The PDK used here is IHP SG13G2 with a modified .lib file: the timing, capacitance and power values were changed, while the .lef, .gds and wire RC files are unchanged. All results below are for the modified .lib, and differ from what the original PDK gives.

### src/rtl/ring_counter_ext.sv
// Ring / Johnson counter with direction control, parallel load, wrap pulse and legality flag.
// Optional build macro RING_SELFCORRECT_EN: illegal states are forced back to the home value.
module ring_counter_ext #(
    parameter int unsigned WIDTH = 4
) (
    input  logic             Clock,
    input  logic             Reset,
    input  logic             Enable,
    input  logic             Dir,
    input  logic             Mode,
    input  logic             Load,
    input  logic [WIDTH-1:0] Load_value,
    output logic [WIDTH-1:0] Count_out,
    output logic             Wrap,
    output logic             Illegal
);

    localparam logic [WIDTH-1:0] RING_HOME = WIDTH'(1);
    localparam logic [WIDTH-1:0] JOHN_HOME = '0;

    logic [WIDTH-1:0] count_q, count_d;
    logic             wrap_q, wrap_d;
    logic             mode_q;
    logic [WIDTH-1:0] home;
    logic [WIDTH-1:0] shifted;
    logic [WIDTH-1:0] count_inv;
    logic             ring_legal;
    logic             john_legal;
    logic             mode_change;

    assign home        = Mode ? JOHN_HOME : RING_HOME;
    assign mode_change = (Mode != mode_q);
    assign count_inv   = ~count_q;

    // One-hot check for ring; Johnson patterns are 0..01..1 or 1..10..0.
    assign ring_legal = (count_q != '0) && ((count_q & (count_q - WIDTH'(1))) == '0);
    assign john_legal = ((count_q & (count_q + WIDTH'(1))) == '0) ||
                        ((count_inv & (count_inv + WIDTH'(1))) == '0);
    assign Illegal    = Mode ? ~john_legal : ~ring_legal;

    always_comb begin
        shifted = count_q;
        case ({Mode, Dir})
            2'b00:   shifted = {count_q[WIDTH-2:0], count_q[WIDTH-1]};
            2'b01:   shifted = {count_q[0], count_q[WIDTH-1:1]};
            2'b10:   shifted = {count_q[WIDTH-2:0], ~count_q[WIDTH-1]};
            default: shifted = {~count_q[0], count_q[WIDTH-1:1]};
        endcase
    end

    // Next state: mode change > load > (self-correct) > shift > hold.
    always_comb begin
        count_d = count_q;
        wrap_d  = 1'b0;
        if (mode_change) begin
            count_d = home;
        end else if (Load) begin
            count_d = Load_value;
`ifdef RING_SELFCORRECT_EN
        end else if (Illegal) begin
            count_d = home;
`endif
        end else if (Enable) begin
            count_d = shifted;
            wrap_d  = (shifted == home);
        end
    end

    always_ff @(posedge Clock) begin
        if (Reset) begin
            count_q <= home;
            wrap_q  <= 1'b0;
            mode_q  <= Mode;
        end else begin
            count_q <= count_d;
            wrap_q  <= wrap_d;
            mode_q  <= Mode;
        end
    end

    assign Count_out = count_q;
    assign Wrap      = wrap_q;

endmodule

### config.mk
export PLATFORM = ihp-sg13g2
export DESIGN_NAME = ring_counter_ext
export DESIGN_NICKNAME = d
export VERILOG_FILES = /design/src/rtl/ring_counter_ext.sv
export SDC_FILE = /design/constraint.sdc
export NUM_CORES = 1
export LEC_CHECK = 0
export BUFFER_PORTS_ARGS = -buffer_cell sg13g2_buf_1
export CORE_AREA = 18 18 81 84
export CTS_CLUSTER_DIAMETER = 30
export CTS_CLUSTER_SIZE = 8
export DETAILED_ROUTE_END_ITERATION = 6
export DIE_AREA = 0 0 99 102
export LIB_FILES = /design/modified/sg13g2_stdcell_typ_1p20V_25C.lib
export PLACE_DENSITY = 0.45
export SLEW_MARGIN = 10
export SYNTH_ARGS = -nofsm -noshare
export SYNTH_HDL_FRONTEND = slang
export SYNTH_SLANG_ARGS = --single-unit
### constraint.sdc
create_clock -name Clock -period 1.1 [get_ports Clock]
set_input_delay 0.33 -clock Clock [delete_from_list [all_inputs] [get_ports Clock]]
set_output_delay 0.33 -clock Clock [all_outputs]
set_load 0.02 [all_outputs]
### ihp-sg13g2_excerpts/config.mk
# Excerpt of ihp-sg13g2/config.mk
# The design's config.mk overrides what is set with ?=.
export DONT_USE_CELLS += \
sg13g2_lgcp_1 \
sg13g2_sighold \
sg13g2_slgcp_1 \
sg13g2_dfrbp_2
export IO_PLACER_V ?= Metal2
export IO_PLACER_H ?= Metal3
export CORE_MARGIN ?= 17.5
export PLACE_DENSITY ?= 0.65
export MIN_ROUTING_LAYER    ?= Metal2
export MAX_ROUTING_LAYER    ?= Metal5
### ihp-sg13g2_excerpts/tech.lef
# Excerpt of ihp-sg13g2/lef/sg13g2_tech.lef
LAYER Metal2
  TYPE ROUTING ;
  DIRECTION VERTICAL ;
  PITCH 0.48 ;
  WIDTH 0.20 ;
END Metal2
LAYER Metal3
  TYPE ROUTING ;
  DIRECTION HORIZONTAL ;
  PITCH 0.42 ;
  WIDTH 0.20 ;
END Metal3
LAYER Metal4
  TYPE ROUTING ;
  DIRECTION VERTICAL ;
  PITCH 0.48 ;
  WIDTH 0.20 ;
END Metal4
LAYER Metal5
  TYPE ROUTING ;
  DIRECTION HORIZONTAL ;
  PITCH 0.42 ;
  WIDTH 0.20 ;
END Metal5
# Excerpt of ihp-sg13g2/lef/sg13g2_stdcell.lef
SITE CoreSite
  CLASS CORE ;
  SIZE 0.48 BY 3.78 ;
END CoreSite
### ihp-sg13g2_excerpts/setRC.tcl
# Excerpt of ihp-sg13g2/setRC.tcl
# kohm/um and pF/um, for estimates until the routed wires are extracted.
set_layer_rc -layer Metal2 -resistance 2.53519E-03 -capacitance 1.69121E-04
set_layer_rc -layer Metal3 -resistance 1.54329E-03 -capacitance 1.82832E-04
set_layer_rc -layer Metal4 -resistance 6.31424E-04 -capacitance 1.66454E-04
set_layer_rc -layer Metal5 -resistance 6.84051E-04 -capacitance 8.57431E-05
set_wire_rc -signal -resistance 2.07259E-03 -capacitance 1.73072E-04
set_wire_rc -clock -resistance 2.48603E-03 -capacitance 1.44812E-04
### ihp-sg13g2_excerpts/modified/cells.lib
/* modified .lib (not the original values) */
/* Excerpt of the modified library that the flow read. It holds, for a selection of cell families,
   the type with the most total area after synthesis of run 1. Some cells of the worst setup path
   after synthesis of run 1 are included. Some of that path's arcs have their delay table, with only
   the index points near the path's slews and loads. Further tables are examples, with their first
   few index points only. Other cells, attributes and tables are omitted. */
/* /design/modified/sg13g2_stdcell_typ_1p20V_25C.lib (modified) */
library (sg13g2_stdcell_typ_1p20V_25C) {
  delay_model : table_lookup;
  capacitive_load_unit (1,pf);
  leakage_power_unit : "1pW";
  time_unit : "1ns";
  voltage_unit : "1V";
  input_threshold_pct_fall : 50;
  input_threshold_pct_rise : 50;
  nom_voltage : 1.2;
  output_threshold_pct_fall : 50;
  output_threshold_pct_rise : 50;
  slew_lower_threshold_pct_fall : 20;
  slew_lower_threshold_pct_rise : 20;
  slew_upper_threshold_pct_fall : 80;
  slew_upper_threshold_pct_rise : 80;
  power_lut_template (POWER_7x7ds1) {
    variable_1 : input_transition_time;
    variable_2 : total_output_net_capacitance;
  }
  lu_table_template (TIMING_DELAY_7x7ds1) {
    variable_1 : input_net_transition;
    variable_2 : total_output_net_capacitance;
  }
  power_lut_template (passive_POWER_7x1ds1) {
    variable_1 : input_transition_time;
  }
  cell (sg13g2_a21oi_1) {
    area : 9.072;
    cell_leakage_power : 138.517;
    pin (Y) {
      direction : "output";
      function : "!((A1*A2)+B1)";
      timing () {
        related_pin : "A1";
        timing_sense : negative_unate;
        timing_type : combinational;
        cell_rise (TIMING_DELAY_7x7ds1) {
          index_1 ("0.0186, 0.0966");
          index_2 ("0.001, 0.0234, 0.039");
          values ( \
            "0.0281461, 0.107222, 0.161242", \
            "0.0435887, 0.126697, 0.180971" \
          );
        }
      }
      internal_power () {
        related_pin : "B1";
        rise_power (POWER_7x7ds1) {
          index_1 ("0.0186, 0.0966");
          index_2 ("0.001, 0.0234, 0.039");
          values ( \
            "0.00205045, 0.00245955, 0.00242181", \
            "0.0019961, 0.00223201, 0.00227592" \
          );
        }
      }
    }
    pin (A1) {
      direction : "input";
      capacitance : 0.00298378;
    }
    pin (A2) {
      direction : "input";
      capacitance : 0.003019;
    }
    pin (B1) {
      direction : "input";
      capacitance : 0.00284951;
    }
  }
  cell (sg13g2_and2_1) {
    area : 9.072;
    cell_leakage_power : 161.004;
    pin (X) {
      direction : "output";
      function : "(A*B)";
      timing () {
        related_pin : "A";
        timing_sense : positive_unate;
        timing_type : combinational;
        cell_rise (TIMING_DELAY_7x7ds1) {
          index_1 ("0.0186, 0.0966, 0.174");
          index_2 ("0.001, 0.0234, 0.039");
          values ( \
            "0.052375, 0.106715, 0.14124", \
            "0.0778049, 0.132914, 0.167379", \
            "0.0944927, 0.150254, 0.184898" \
          );
        }
      }
    }
    pin (A) {
      direction : "input";
      capacitance : 0.00239001;
    }
    pin (B) {
      direction : "input";
      capacitance : 0.00238395;
    }
  }
  cell (sg13g2_buf_2) {
    area : 9.072;
    cell_leakage_power : 212.408;
    pin (X) {
      direction : "output";
      function : "A";
      timing () {
        related_pin : "A";
        timing_sense : positive_unate;
        timing_type : combinational;
        cell_fall (TIMING_DELAY_7x7ds1) {
          index_1 ("0.0186, 0.0966");
          index_2 ("0.001, 0.0468");
          values ( \
            "0.0433439, 0.0870233", \
            "0.0691034, 0.113706" \
          );
        }
      }
    }
    pin (A) {
      direction : "input";
      capacitance : 0.00332646;
    }
  }
  cell (sg13g2_dfrbpq_1) {
    area : 48.9888;
    cell_leakage_power : 500.306;
    pin (Q) {
      direction : "output";
      function : "IQ";
      timing () {
        related_pin : "CLK";
        timing_sense : non_unate;
        timing_type : rising_edge;
        cell_rise (TIMING_DELAY_7x7ds1) {
          index_1 ("0.0186, 0.0966");
          index_2 ("0.001, 0.0234, 0.039");
          values ( \
            "0.126613, 0.17946, 0.214546", \
            "0.157045, 0.210359, 0.245539" \
          );
        }
      }
    }
    pin (CLK) {
      direction : "input";
      capacitance : 0.00301895;
      internal_power () {
        rise_power (passive_POWER_7x1ds1) {
          index_1 ("0.0186, 0.0966, 0.174");
          values ( \
            "0.00651761, 0.00628969, 0.00630527" \
          );
        }
      }
    }
    pin (D) {
      direction : "input";
      capacitance : 0.00154739;
    }
    pin (RESET_B) {
      direction : "input";
      capacitance : 0.00554446;
    }
    ff (IQ,IQN) {
      clear : "RESET_B'";
      clocked_on : "CLK";
      next_state : "D";
    }
  }
  cell (sg13g2_inv_1) {
    area : 5.4432;
    cell_leakage_power : 69.9336;
    pin (Y) {
      direction : "output";
      function : "!(A)";
      timing () {
        related_pin : "A";
        timing_sense : negative_unate;
        timing_type : combinational;
        cell_rise (TIMING_DELAY_7x7ds1) {
          index_1 ("0.0186, 0.0966");
          index_2 ("0.001, 0.0234");
          values ( \
            "0.0217986, 0.0899907", \
            "0.0422234, 0.135022" \
          );
        }
      }
    }
    pin (A) {
      direction : "input";
      capacitance : 0.00358431;
    }
  }
  cell (sg13g2_mux4_1) {
    area : 38.1024;
    cell_leakage_power : 650.965;
    pin (X) {
      direction : "output";
      function : "(A0*(!S0*!S1))+(A1*(S0*!S1))+(A2*(!S0*S1))+(A3*(S0*S1))";
      timing () {
        related_pin : "A2";
        timing_sense : positive_unate;
        timing_type : combinational;
        cell_fall (TIMING_DELAY_7x7ds1) {
          index_1 ("0.0186, 0.0966");
          index_2 ("0.001, 0.0234");
          values ( \
            "0.166486, 0.245914", \
            "0.197792, 0.277231" \
          );
        }
      }
    }
    pin (A0) {
      direction : "input";
      capacitance : 0.00281022;
    }
    pin (A1) {
      direction : "input";
      capacitance : 0.00278734;
    }
    pin (A2) {
      direction : "input";
      capacitance : 0.00280886;
    }
    pin (A3) {
      direction : "input";
      capacitance : 0.00287124;
    }
    pin (S0) {
      direction : "input";
      capacitance : 0.00833127;
    }
    pin (S1) {
      direction : "input";
      capacitance : 0.00506823;
    }
  }
  cell (sg13g2_nand2b_1) {
    area : 9.072;
    cell_leakage_power : 174.92;
    pin (Y) {
      direction : "output";
      function : "!(!A_N*B)";
      timing () {
        related_pin : "B";
        timing_sense : negative_unate;
        timing_type : combinational;
        cell_fall (TIMING_DELAY_7x7ds1) {
          index_1 ("0.0186, 0.0966");
          index_2 ("0.001, 0.0234");
          values ( \
            "0.0215776, 0.0755284", \
            "0.0348664, 0.0957406" \
          );
        }
      }
    }
    pin (A_N) {
      direction : "input";
      capacitance : 0.00284757;
    }
    pin (B) {
      direction : "input";
      capacitance : 0.00384222;
    }
  }
  cell (sg13g2_nor2_1) {
    area : 7.2576;
    cell_leakage_power : 98.679;
    pin (Y) {
      direction : "output";
      function : "!(A+B)";
      timing () {
        related_pin : "A";
        timing_sense : negative_unate;
        timing_type : combinational;
        cell_rise (TIMING_DELAY_7x7ds1) {
          index_1 ("0.0186, 0.0966, 0.174");
          index_2 ("0.001, 0.0234");
          values ( \
            "0.039431, 0.162542", \
            "0.061674, 0.191798", \
            "0.0737599, 0.217324" \
          );
        }
      }
      internal_power () {
        related_pin : "B";
        rise_power (POWER_7x7ds1) {
          index_1 ("0.0186, 0.0966, 0.174");
          index_2 ("0.001, 0.0234");
          values ( \
            "0.00188939, 0.00224278", \
            "0.00181883, 0.00202853", \
            "0.00194916, 0.00200982" \
          );
        }
      }
    }
    pin (A) {
      direction : "input";
      capacitance : 0.00291905;
    }
    pin (B) {
      direction : "input";
      capacitance : 0.0028023;
    }
  }
  cell (sg13g2_o21ai_1) {
    area : 9.072;
    cell_leakage_power : 151.968;
    pin (Y) {
      direction : "output";
      function : "!((A1+A2)*B1)";
      timing () {
        related_pin : "A2";
        timing_sense : negative_unate;
        timing_type : combinational;
        cell_rise (TIMING_DELAY_7x7ds1) {
          index_1 ("0.0186, 0.0966");
          index_2 ("0.001, 0.0234, 0.039");
          values ( \
            "0.0479567, 0.177418, 0.265464", \
            "0.0720759, 0.206633, 0.294967" \
          );
        }
      }
    }
    pin (A1) {
      direction : "input";
      capacitance : 0.00438302;
    }
    pin (A2) {
      direction : "input";
      capacitance : 0.00434278;
    }
    pin (B1) {
      direction : "input";
      capacitance : 0.00417252;
    }
  }
  cell (sg13g2_or4_1) {
    area : 14.5152;
    cell_leakage_power : 105.493;
    pin (X) {
      direction : "output";
      function : "(A+B+C+D)";
      timing () {
        related_pin : "A";
        timing_sense : positive_unate;
        timing_type : combinational;
        cell_rise (TIMING_DELAY_7x7ds1) {
          index_1 ("0.0186, 0.0966");
          index_2 ("0.001, 0.0234, 0.039");
          values ( \
            "0.052689, 0.107009, 0.141473", \
            "0.0862914, 0.140492, 0.174968" \
          );
        }
      }
    }
    pin (A) {
      direction : "input";
      capacitance : 0.00230319;
    }
    pin (B) {
      direction : "input";
      capacitance : 0.00222246;
    }
    pin (C) {
      direction : "input";
      capacitance : 0.00219331;
    }
    pin (D) {
      direction : "input";
      capacitance : 0.00212024;
    }
  }
  cell (sg13g2_tiehi) {
    area : 7.2576;
    cell_leakage_power : 51.6788;
    pin (L_HI) {
      direction : "output";
      function : "1";
    }
  }
  cell (sg13g2_xnor2_1) {
    area : 14.5152;
    cell_leakage_power : 188.924;
    pin (Y) {
      direction : "output";
      function : "!(A^B)";
      timing () {
        related_pin : "A";
        timing_sense : non_unate;
        timing_type : combinational;
        cell_rise (TIMING_DELAY_7x7ds1) {
          index_1 ("0.0186, 0.0966");
          index_2 ("0.001, 0.0234, 0.039");
          values ( \
            "0.0386212, 0.132355, 0.196206", \
            "0.0581758, 0.155194, 0.219304" \
          );
        }
      }
    }
    pin (A) {
      direction : "input";
      capacitance : 0.00545314;
    }
    pin (B) {
      direction : "input";
      capacitance : 0.00493566;
    }
  }
}
Results with the modified .lib:
---- Use of the excerpt's cells after synthesis of run 1 ----
cells by type
  cell type         number  total area (µm²)
  dfrbpq_1          6       293.9
  a21oi_1           6       54.4
  nor2_1            7       50.8
  o21ai_1           5       45.4
  xnor2_1           3       43.5
  inv_1             7       38.1
  mux4_1            1       38.1
  nand2b_1          3       27.2
  buf_2             2       18.1
  or4_1             1       14.5
  and2_1            1       9.1
  tiehi             1       7.3
  other types (11)  20      228.5
  total             63      869.0

---- Worst setup path after synthesis of run 1, arc by arc ----
OpenSTA, ideal clock, no wires.
start of the path
  path type ............................... input to output
  arrival at the input port ............... 0.3300 ns
arc by arc
  cell type  arc    edge in and out  slew at the input (ns)  fanout  load (pF)  cell delay (ns)
  buf_2      A->X   fall->fall       0.0000                  10      0.0371     0.0714
  o21ai_1    A2->Y  fall->rise       0.0480                  1       0.0040     0.0746
  nand2b_1   B->Y   rise->fall       0.0688                  1       0.0028     0.0347
  mux4_1     A2->X  fall->fall       0.0207                  1       0.0200     0.2347
end of the path
  arrival ................................. 0.7455 ns
  required time ........................... 0.7700 ns
  slack ................................... 0.0245 ns

Results with the modified .lib:
==> results.toml, run 1 <==
[floorplanning]
initial_core_util_pct = 21.67
fp.dieH_um = 102
die-width_um = 99
num_io_pins = 16
dieArea_mm2 = 0.01010
core_mm2 = 0.004010
nWellTaps = 0
rows = 17

[yosys]
ys_ff_latch = 6
yosysWarnings = 1
yosysUniqueCellTypes = 23
synth_cells = 63
ys_seq_area_share_pct = 33.82
netlist_area_um2 = 869.1
syn_avg_cell_area_um2 = 13.80

[timing]
final.setup_skew_ns = 0.004055
slew_headroom_pct = 95.17
post-route-period-util_pct = 97.28
hold_viol_final = 0
slew_viol_final = 0
rsz0062_at_grt = "yes"
setup_tns_ns = 0
hold_slack_ns = 0.2820
setup_viol = 0
worst_pin_slew_ns = 0.1211
clock.fmax_mhz = 934.5
finalWorstSetupSlack_ns = 0.02994
drv_fanout = 0
finalCriticalPeriod_ns = 1.070

[drt]
antenna_left = 0
drc = 0
via_per_inst = 5.242
wl_um = 1933
vias = 477
drtIter0Drc = 50
first_pass_iters = 4
wl_per_cell_um = 21.24

[min_path]
hold_start = "Count_out[0]"
holdPathEnd = "Count_out[0]"
min_path_type = "reg2reg"
hold_depth = 2

[power]
powerDensity_mw_per_mm2 = 339.0
leakagePower_nw = 164.7
vdd_drop_max_mv = 1.872

[clock_tree]
cts_buffers = 3
clock_latency_ns = 0.11
cts_tree = "built"
clkSlewWorstSetupHoldPaths_ns = 0.03
cts_sinks = 6
cts_root_buf = "buf_2"
hold_buffers = 0
htreeDepth = 1
clock_path_buffers = 2

[placed_design]
dp_slack_ns = -0.04154
io_buffers = 15
dp_hpwl_um = 1603
gp_congestion = 0.4840

[layout]
num_antenna_cells = 0
final_layout_size_suffix_gt1_share_pct = 9.890
nets = 103
synthToLayoutAreaGrowth_pct = 29.23
fin_util_pct = 28.01

[critical_path]
r2r_end = "Wrap"
crit_arrival_ns = 0.74
critPathKind = "in2out"
path_max_fanout = 4
worstSetupPathDepth = 5
max_stage_delay_ns = 0.18
cp_top_family = "multiplexers"
r2r_slack_ns = 0.37
critPathRequiredTime_ns = 0.77
worstPathCellList = "buf_16 -> o21ai_1 -> nand2b_1 -> mux4_1 -> buf_2"
slowest_stage = "mux4_1"
worst-path-buf-inv = 2
worst_setup_path_start_kind = "input port"
worstRegToRegCells = 3
end_kind = "output port"
worstReg2RegStart = "Count_out[3]"

[grt]
first_global_vias = 532
grt_max_degree = 9
grt_pass1_wl_um = 3225
grt_usage_pct = 2.962
antenna_found_initial = 0
grt-ovfl-total = 0

[run]
max-cap-violations = 0

[status]
status = "complete, no violations"
-- cell usage after synthesis --
library cell / count / area [um^2]
mux2_1: 2 / 36.29
a22oi_1: 3 / 32.55
o21ai_1: 5 / 45.36
nor2_1: 7 / 50.80
inv_1: 7 / 38.10
nand2_1: 3 / 21.77
nand4_1: 1 / 10.89
dfrbpq_1: 6 / 293.9
xnor2_1: 3 / 43.55
nor4_2: 1 / 21.77
buf_2: 2 / 18.14
a221oi_1: 1 / 14.52
nand3_1: 1 / 9.072
nor2b_1: 1 / 9.072
and2_1: 1 / 9.072
a21o_1: 2 / 25.40
mux4_1: 1 / 38.10
or2_2: 1 / 10.89
a21oi_1: 6 / 54.43
nor3_1: 4 / 36.29
or4_1: 1 / 14.52
tiehi: 1 / 7.258
nand2b_1: 3 / 27.22
-- cell usage in the layout, fill, tap and decap left out, types with 2 or more instances in the layout --
cell type	n
tiehi	6
nor2_1	7
a21oi_1	6
buf_1	19
nor3_1	3
mux2_1	2
inv_1	7
nand2_1	3
xnor2_1	3
a22oi_1	3
nand2b_1	3
dfrbpq_1	6
a21o_1	2
buf_2	5
o21ai_1	5
-- worst reg2reg max path, stage delays in order, from the launching register on --
cell	delay, ns
dfrbpq_1	0.19
mux2_1	0.14
or4_1	0.15
nor4_2	0.13
-- per-layer routing --
metal,part of all wire [%],up-vias,track usage [%],routed length (um)
Metal1,-,277,-,-
Metal2,56,196,7.804,1089
Metal3,43,4,4.385,829
Metal4,0.78,0,0,15
Metal5,0,-,0,0
-- logic make-up after synthesis --
logic type / after synthesis / synth area share [%]
AO/OA/AOI/OAI: 17 / 19.82
XOR/XNOR: 3 / 5.011
buffers and inverters: 9 / 6.473
flip-flops: 6 / 33.82
multiplexers: 3 / 8.561
other: 1 / 0.8352
AND/OR/NAND/NOR: 24 / 25.47
-- per-stage QoR --
step | area (um^2) | power [mW] | std cells
floorplan | 905.4 | 0.2586 | 68
global placement | 1047 | 0.2943 | 88
detailed placement | 1047 | 0.2938 | 88
CTS | 1087 | 0.3852 | 91
global route | 1123 | 0.4167 | 91
finish | 1123 | 0.3807 | 91
-- how the worst max path moves through the flow --
stage | startpoint | endpoint | slack (ns)
after CTS | Mode | Illegal | 0.001
after global placement | Mode | Illegal | -0.02
after detailed placement | Mode | Illegal | -0.04
final | Mode | Illegal | 0.03
after global routing | Mode | Illegal | -0.01
after floorplan | Mode | Illegal | 0.02
-- layout make-up --
| type | count | area, um^2 |
|---|---|---|
| clock buffers | 3 | 27.22 |
| fillers | 302 | 2887 |
| inverters | 7 | 38.10 |
| multi-input cells | 47 | 518.9 |
| flip-flops and latches | 6 | 293.9 |
| tie cells | 6 | 43.55 |
| repair buffers | 22 | 201.4 |
-- report_power, final --
part	total [mW]	switching, mW	internal [mW]
Sequential	0.194	0.0123	0.182
Clock	0.0846	0.0569	0.0275
Combinational	0.102	0.0651	0.0371
Total	0.381	0.134	0.246
-- flip-flops by register name, summed over array words and instances (netlist names) --
signal,flops
mode_q,1
Count_out,4
Wrap,1
-- repair_timing --
| action | CTS | global route |
|---|---|---|
| endpoints found under the setup margin | 1 | 1 |
| pin swaps | 1 | 1 |
| cloned | 0 | 0 |
| gates resized for setup | 4 | 2 |
| setup buffers | 0 | 0 |
| hold endpoints to repair | 0 | 0 |
(Power assumes the default switching activity.)
==> run 2: changes to the inputs <==
Settings changed: PLACE_DENSITY 0.45 to unset, PLACE_DENSITY_LB_ADDON set to 0.05, SKIP_CTS_REPAIR_TIMING set to 1.
Results with the modified .lib:
==> results.toml, run 2 (synthesis gave the netlist of run 1 again) <==
[grt]
grt-ovfl-total = 0
antenna_found_initial = 0
grt_max_degree = 9
grt_pass1_wl_um = 3412
first_global_vias = 515
grt_usage_pct = 3.160

[power]
leakagePower_nw = 164.3
power_uw = 384.4
powerDensity_mw_per_mm2 = 347.3
vdd_drop_max_mv = 1.948

[critical_path]
critPathKind = "in2out"
cp-endpoint = "Illegal"
crit_start = "Mode"
worst_setup_path_start_kind = "input port"
r2r_slack_ns = 0.36
slowest_stage = "mux4_1"
worstRegToRegCells = 3
worstReg2RegStart = "Count_out[1]"
critPathRequiredTime_ns = 0.77
path_max_fanout = 6
r2r_end = "Wrap"
worst-path-buf-inv = 2
crit_arrival_ns = 0.74
end_kind = "output port"
max_stage_delay_ns = 0.18
worstPathCellList = "buf_8 -> o21ai_1 -> nand2b_1 -> mux4_1 -> buf_2"
worstSetupPathDepth = 5
cp_top_family = "multiplexers"

[drt]
wl_metal4_um = 2
wirelength_metal2_um = 1058
antenna_left = 0
wl_um = 2012
vias = 508
wl_per_cell_um = 21.87
drc = 0
first_pass_iters = 3
via_per_inst = 5.522
drtIter0Drc = 56
wl_metal3_um = 950

[clock_tree]
clkSlewWorstSetupHoldPaths_ns = 0.04
clock_latency_ns = 0.11
clock_path_buffers = 2
htreeDepth = 1
cts_sinks = 6
cts_buffers = 3
cts_root_buf = "buf_2"
cts_tree = "built"

[timing]
setup_tns_ns = 0
slew_headroom_pct = 95.15
finalCriticalPeriod_ns = 1.075
clock.fmax_mhz = 930.3
drv_fanout = 0
final.setup_skew_ns = 0.009852
setup_viol = 0
rsz0062_at_grt = "no"
slew_viol_final = 0
post-route-period-util_pct = 97.72
worst_pin_slew_ns = 0.1215
hold_viol_final = 0
hold_slack_ns = 0.3264

[floorplanning]
nWellTaps = 0
die-width_um = 99
initial_core_util_pct = 21.67
fp.dieH_um = 102
num_io_pins = 16
core_mm2 = 0.004010
rows = 17
dieArea_mm2 = 0.01010

[status]
status = "complete, no violations"

[placed_design]
placedInstanceArea_mm2 = 0.001054
gp_congestion = 0.4545
io_buffers = 15
dp_hpwl_um = 1684

[layout]
num_antenna_cells = 0
final_layout_size_suffix_gt1_share_pct = 8.696
final_common_cell = "buf_1"
nets = 104
synthToLayoutAreaGrowth_pct = 27.35
final_cell_area_mm2 = 0.001107
fillers = 303
final_cell_mix = "buf_1 (21), inv_1 (7), nor2_1 (7)"
largest_reg_flops = 4

[run]
max-cap-violations = 0

[min_path]
min_path_type = "reg2reg"
## run 2: cell count changes in the layout (fill, tap and decap cells not counted), sizes merged
cell,change
buf,+1
## run 2: how the worst min path moves through the flow
stage / start / end / slack [ns] / depth (start not counted)
2_1_floorplan: mode_q / Wrap / 0.29 / 3
3_3_place_gp: Count_out[2] / Wrap / 0.33 / 3
3_5_place_dp: Count_out[2] / Wrap / 0.32 / 3
4_1_cts: mode_q / Wrap / 0.34 / 3
5_1_grt: mode_q / Count_out[0] / 0.36 / 2
6_report: mode_q / Count_out[0] / 0.33 / 2
## run 2: report_power, final
| part | switching (mW) | internal [mW] |
|---|---|---|
| clock network | 0.0617 | 0.0276 |
| registers | 0.0117 | 0.181 |
| logic | 0.0663 | 0.0356 |
## run 2: layer usage
metal	up-vias	track usage [%]	part of all wire, %
Metal5	-	0	0
Metal4	0	0	0.099
Metal3	2	5.128	47
Metal2	224	7.757	53
Metal1	282	-	-
## run 2: cell type report
cell class              count  area, um^2  area share (%)
repair buffers             23       185.1           16.72
flip-flops and latches      6       293.9           26.56
inverters                   7       38.10           3.443
multi-input cells          47       518.9           46.89
clock buffers               3       27.22           2.459
tie cells                   6       43.55           3.934
## run 2: metrics by stage
step           setup slack, ns  utilization [%]  std cells
2_1_floorplan          0.02449                -         68
3_3_place_gp          -0.03436            26.29         89
3_5_place_dp          -0.05006            26.29         89
4_1_cts               -0.05090            26.97         92
5_1_grt               0.006751            27.60         92
6_report               0.02506            27.60         92
## run 2: worst reg2reg max path, delay by kind of cell (launching register included)
| family | cells | stage delay [ns] |
|---|---|---|
| and+or+nand+nor | 2 | 0.29 |
| DFF | 1 | 0.19 |
| muxes | 1 | 0.14 |
==> run 3: changes to the inputs <==
Settings changed: ABC_AREA set to 1.
Results with the modified .lib:
==> results.toml, run 3 <==
[status]
status = "complete, no violations"

[timing]
drv_fanout = 0
post-route-period-util_pct = 94.01
hold_viol_final = 0
finalCriticalPeriod_ns = 1.034
slew_headroom_pct = 94.09
rsz0062_at_grt = "no"
setup_viol = 0
clock.fmax_mhz = 967.0
worst_pin_slew_ns = 0.1481
slew_viol_final = 0
final.setup_skew_ns = 0.004427
setup_tns_ns = 0

[critical_path]
worst_setup_path_start_kind = "input port"
worstRegToRegCells = 7
slowest_stage = "buf_1"
r2r_end = "Count_out[1]"
crit_arrival_ns = 0.70
worstPathCellList = "buf_1 -> inv_4 -> a21oi_1 -> nand2_1 -> nand2_1 -> nand2_1 -> o21ai_1 -> buf_1"
r2r_slack_ns = 0.44
critPathRequiredTime_ns = 0.77
end_kind = "output port"
critPathKind = "in2out"
worstReg2RegStart = "mode_q"
max_stage_delay_ns = 0.09
path_max_fanout = 4
cp_common_cell = "nand2_1"

[clock_tree]
cts_buffers = 3
htreeDepth = 1
clock_latency_ns = 0.11
cts_root_buf = "buf_2"
clock_path_buffers = 2
clkSlewWorstSetupHoldPaths_ns = 0.03
cts_tree = "built"
cts_sinks = 6

[run]
max-cap-violations = 0

[placed_design]
placedCellCount = 111
dp_hpwl_um = 1783
gp_congestion = 0.5066
io_buffers = 15

[floorplanning]
rows = 17
dieArea_mm2 = 0.01010
fp.dieH_um = 102
num_io_pins = 16
nWellTaps = 0
initial_core_util_pct = 23.39
die-width_um = 99
core_mm2 = 0.004010

[grt]
grt-ovfl-total = 0
grt_pass1_wl_um = 3398
grt_max_degree = 9
grt_usage_pct = 3.191
first_global_vias = 596
antenna_found_initial = 0

[layout]
fillers = 302
final_cells = 114
multiInputGateArea_um2 = 564.3
final_layout_size_suffix_gt1_share_pct = 7.895
synthToLayoutAreaGrowth_pct = 23.79
largest_reg_flops = 4
final_cell_mix = "nand2_1 (26), buf_1 (22), inv_1 (10), a21oi_1 (10), nand3_1 (9)"
num_antenna_cells = 0
register_area_um2 = 293.9
nets = 126
final_common_cell = "nand2_1"

[drt]
drc = 0
wl_metal4_um = 6
via_per_inst = 5.035
wl_per_cell_um = 18.54
wl_um = 2114
wl_metal3_um = 1058
drtIter0Drc = 29
wirelength_metal2_um = 1049
vias = 574
first_pass_iters = 4
antenna_left = 0

[power]
vdd_drop_max_mv = 1.063
leakagePower_nw = 161.7
powerDensity_mw_per_mm2 = 341.3

[yosys]
ys_seq_area_share_pct = 31.33
synth_cells = 84
netlist_area_um2 = 938.0
synth_top_cells_by_count = "nand2_1 (26), a21oi_1 (10), inv_1 (10), nand3_1 (9)"
synth_top_area_cell = "dfrbpq_1"
yosysUniqueCellTypes = 19
synthFlopType = "dfrbpq_1"
yosysMostFrequentCell = "nand2_1"
syn_avg_cell_area_um2 = 11.17
yosysWarnings = 1
netlist_top_cells_area = "dfrbpq_1 (31%), nand2_1 (20%), a21oi_1 (9.7%), nand3_1 (8.7%), inv_1 (5.8%)"
ys_ff_latch = 6
synth.top_cell.area_share_pct = 31.33

[min_path]
hold_depth = 2
hold_start = "Count_out[3]"
holdPathEnd = "Count_out[3]"
min_path_type = "reg2reg"
## run 3: cell types whose count changed in the layout (fill, tap and decap cells not counted), moves of 2 or more
cell     change
nand2_1     +23
a21oi_1      +4
inv_1        +3
nor3_1       -3
o21ai_1      -3
a22oi_1      -3
mux2_1       -2
nand3_1      +8
## run 3: stage by stage
step | util (%) | total power, mW | area [um^2] | worst slack [ns] | hold slack [ns]
4_1_cts | 28.96 | 0.4043 | 1161 | 0.06075 | 0.2794
3_3_place_gp | 28.28 | 0.3181 | 1134 | 0.05580 | 0.2712
6_report | 28.96 | 0.3963 | 1161 | 0.06589 | 0.2766
5_1_grt | 28.96 | 0.4353 | 1161 | 0.02504 | 0.2965
3_5_place_dp | 28.28 | 0.3151 | 1134 | 0.06141 | 0.2711
2_1_floorplan | - | 0.2745 | 974.3 | 0.2195 | 0.2789
## run 3: final cells by class
cell class                      instances  share of cell area (%)
Inverter                               12                   6.250
Sequential cell                         6                   25.31
Multi-Input combinational cell         65                   48.59
Clock buffer                            3                   2.344
Timing Repair Buffer                   22                   13.75
Tie cell                                6                   3.750
## run 3: logic make-up (layout without fill, tap and decap cells)
kind of cell | Yosys count | count (layout) | share of synthesized area [%]
xor gates and xnor gates | 3 | 3 | 4.642
AOI/OAI and AO/OA | 13 | 13 | 12.96
DFF | 6 | 6 | 31.33
and+or+nand+nor | 49 | 49 | 42.55
other | 1 | 6 | 0.7737
buffers and inverters | 12 | 37 | 7.737
## run 3: worst max-delay path by stage
stage	end	cells after the start	startpoint
after floorplan	Illegal	4	Count_out[1]
after global placement	Illegal	8	Mode
after detailed placement	Illegal	8	Mode
after CTS	Illegal	8	Mode
after global routing	Illegal	7	Count_out[1]
final	Illegal	8	Mode
## run 3: layer usage
| metal | GRT usage, % | share of wire [%] | vias to the layer above |
|---|---|---|---|
| Metal1 | - | - | 325 |
| Metal2 | 7.381 | 50 | 245 |
| Metal3 | 5.537 | 50 | 4 |
| Metal4 | 0 | 0.28 | 0 |
| Metal5 | 0 | 0 | - |
## run 3: worst max-delay path, delay by kind of cell
family                 cells  cell delay (ns)
AOI/OAI and AO/OA          2             0.07
buffers and inverters      3             0.22
and+or+nand+nor            3             0.08
## run 3: power breakdown
part	internal [mW]	switching (mW)	total, mW
clock	0.0275	0.0565	0.0841
combinational	0.0361	0.0805	0.117
sequential	0.182	0.0137	0.196
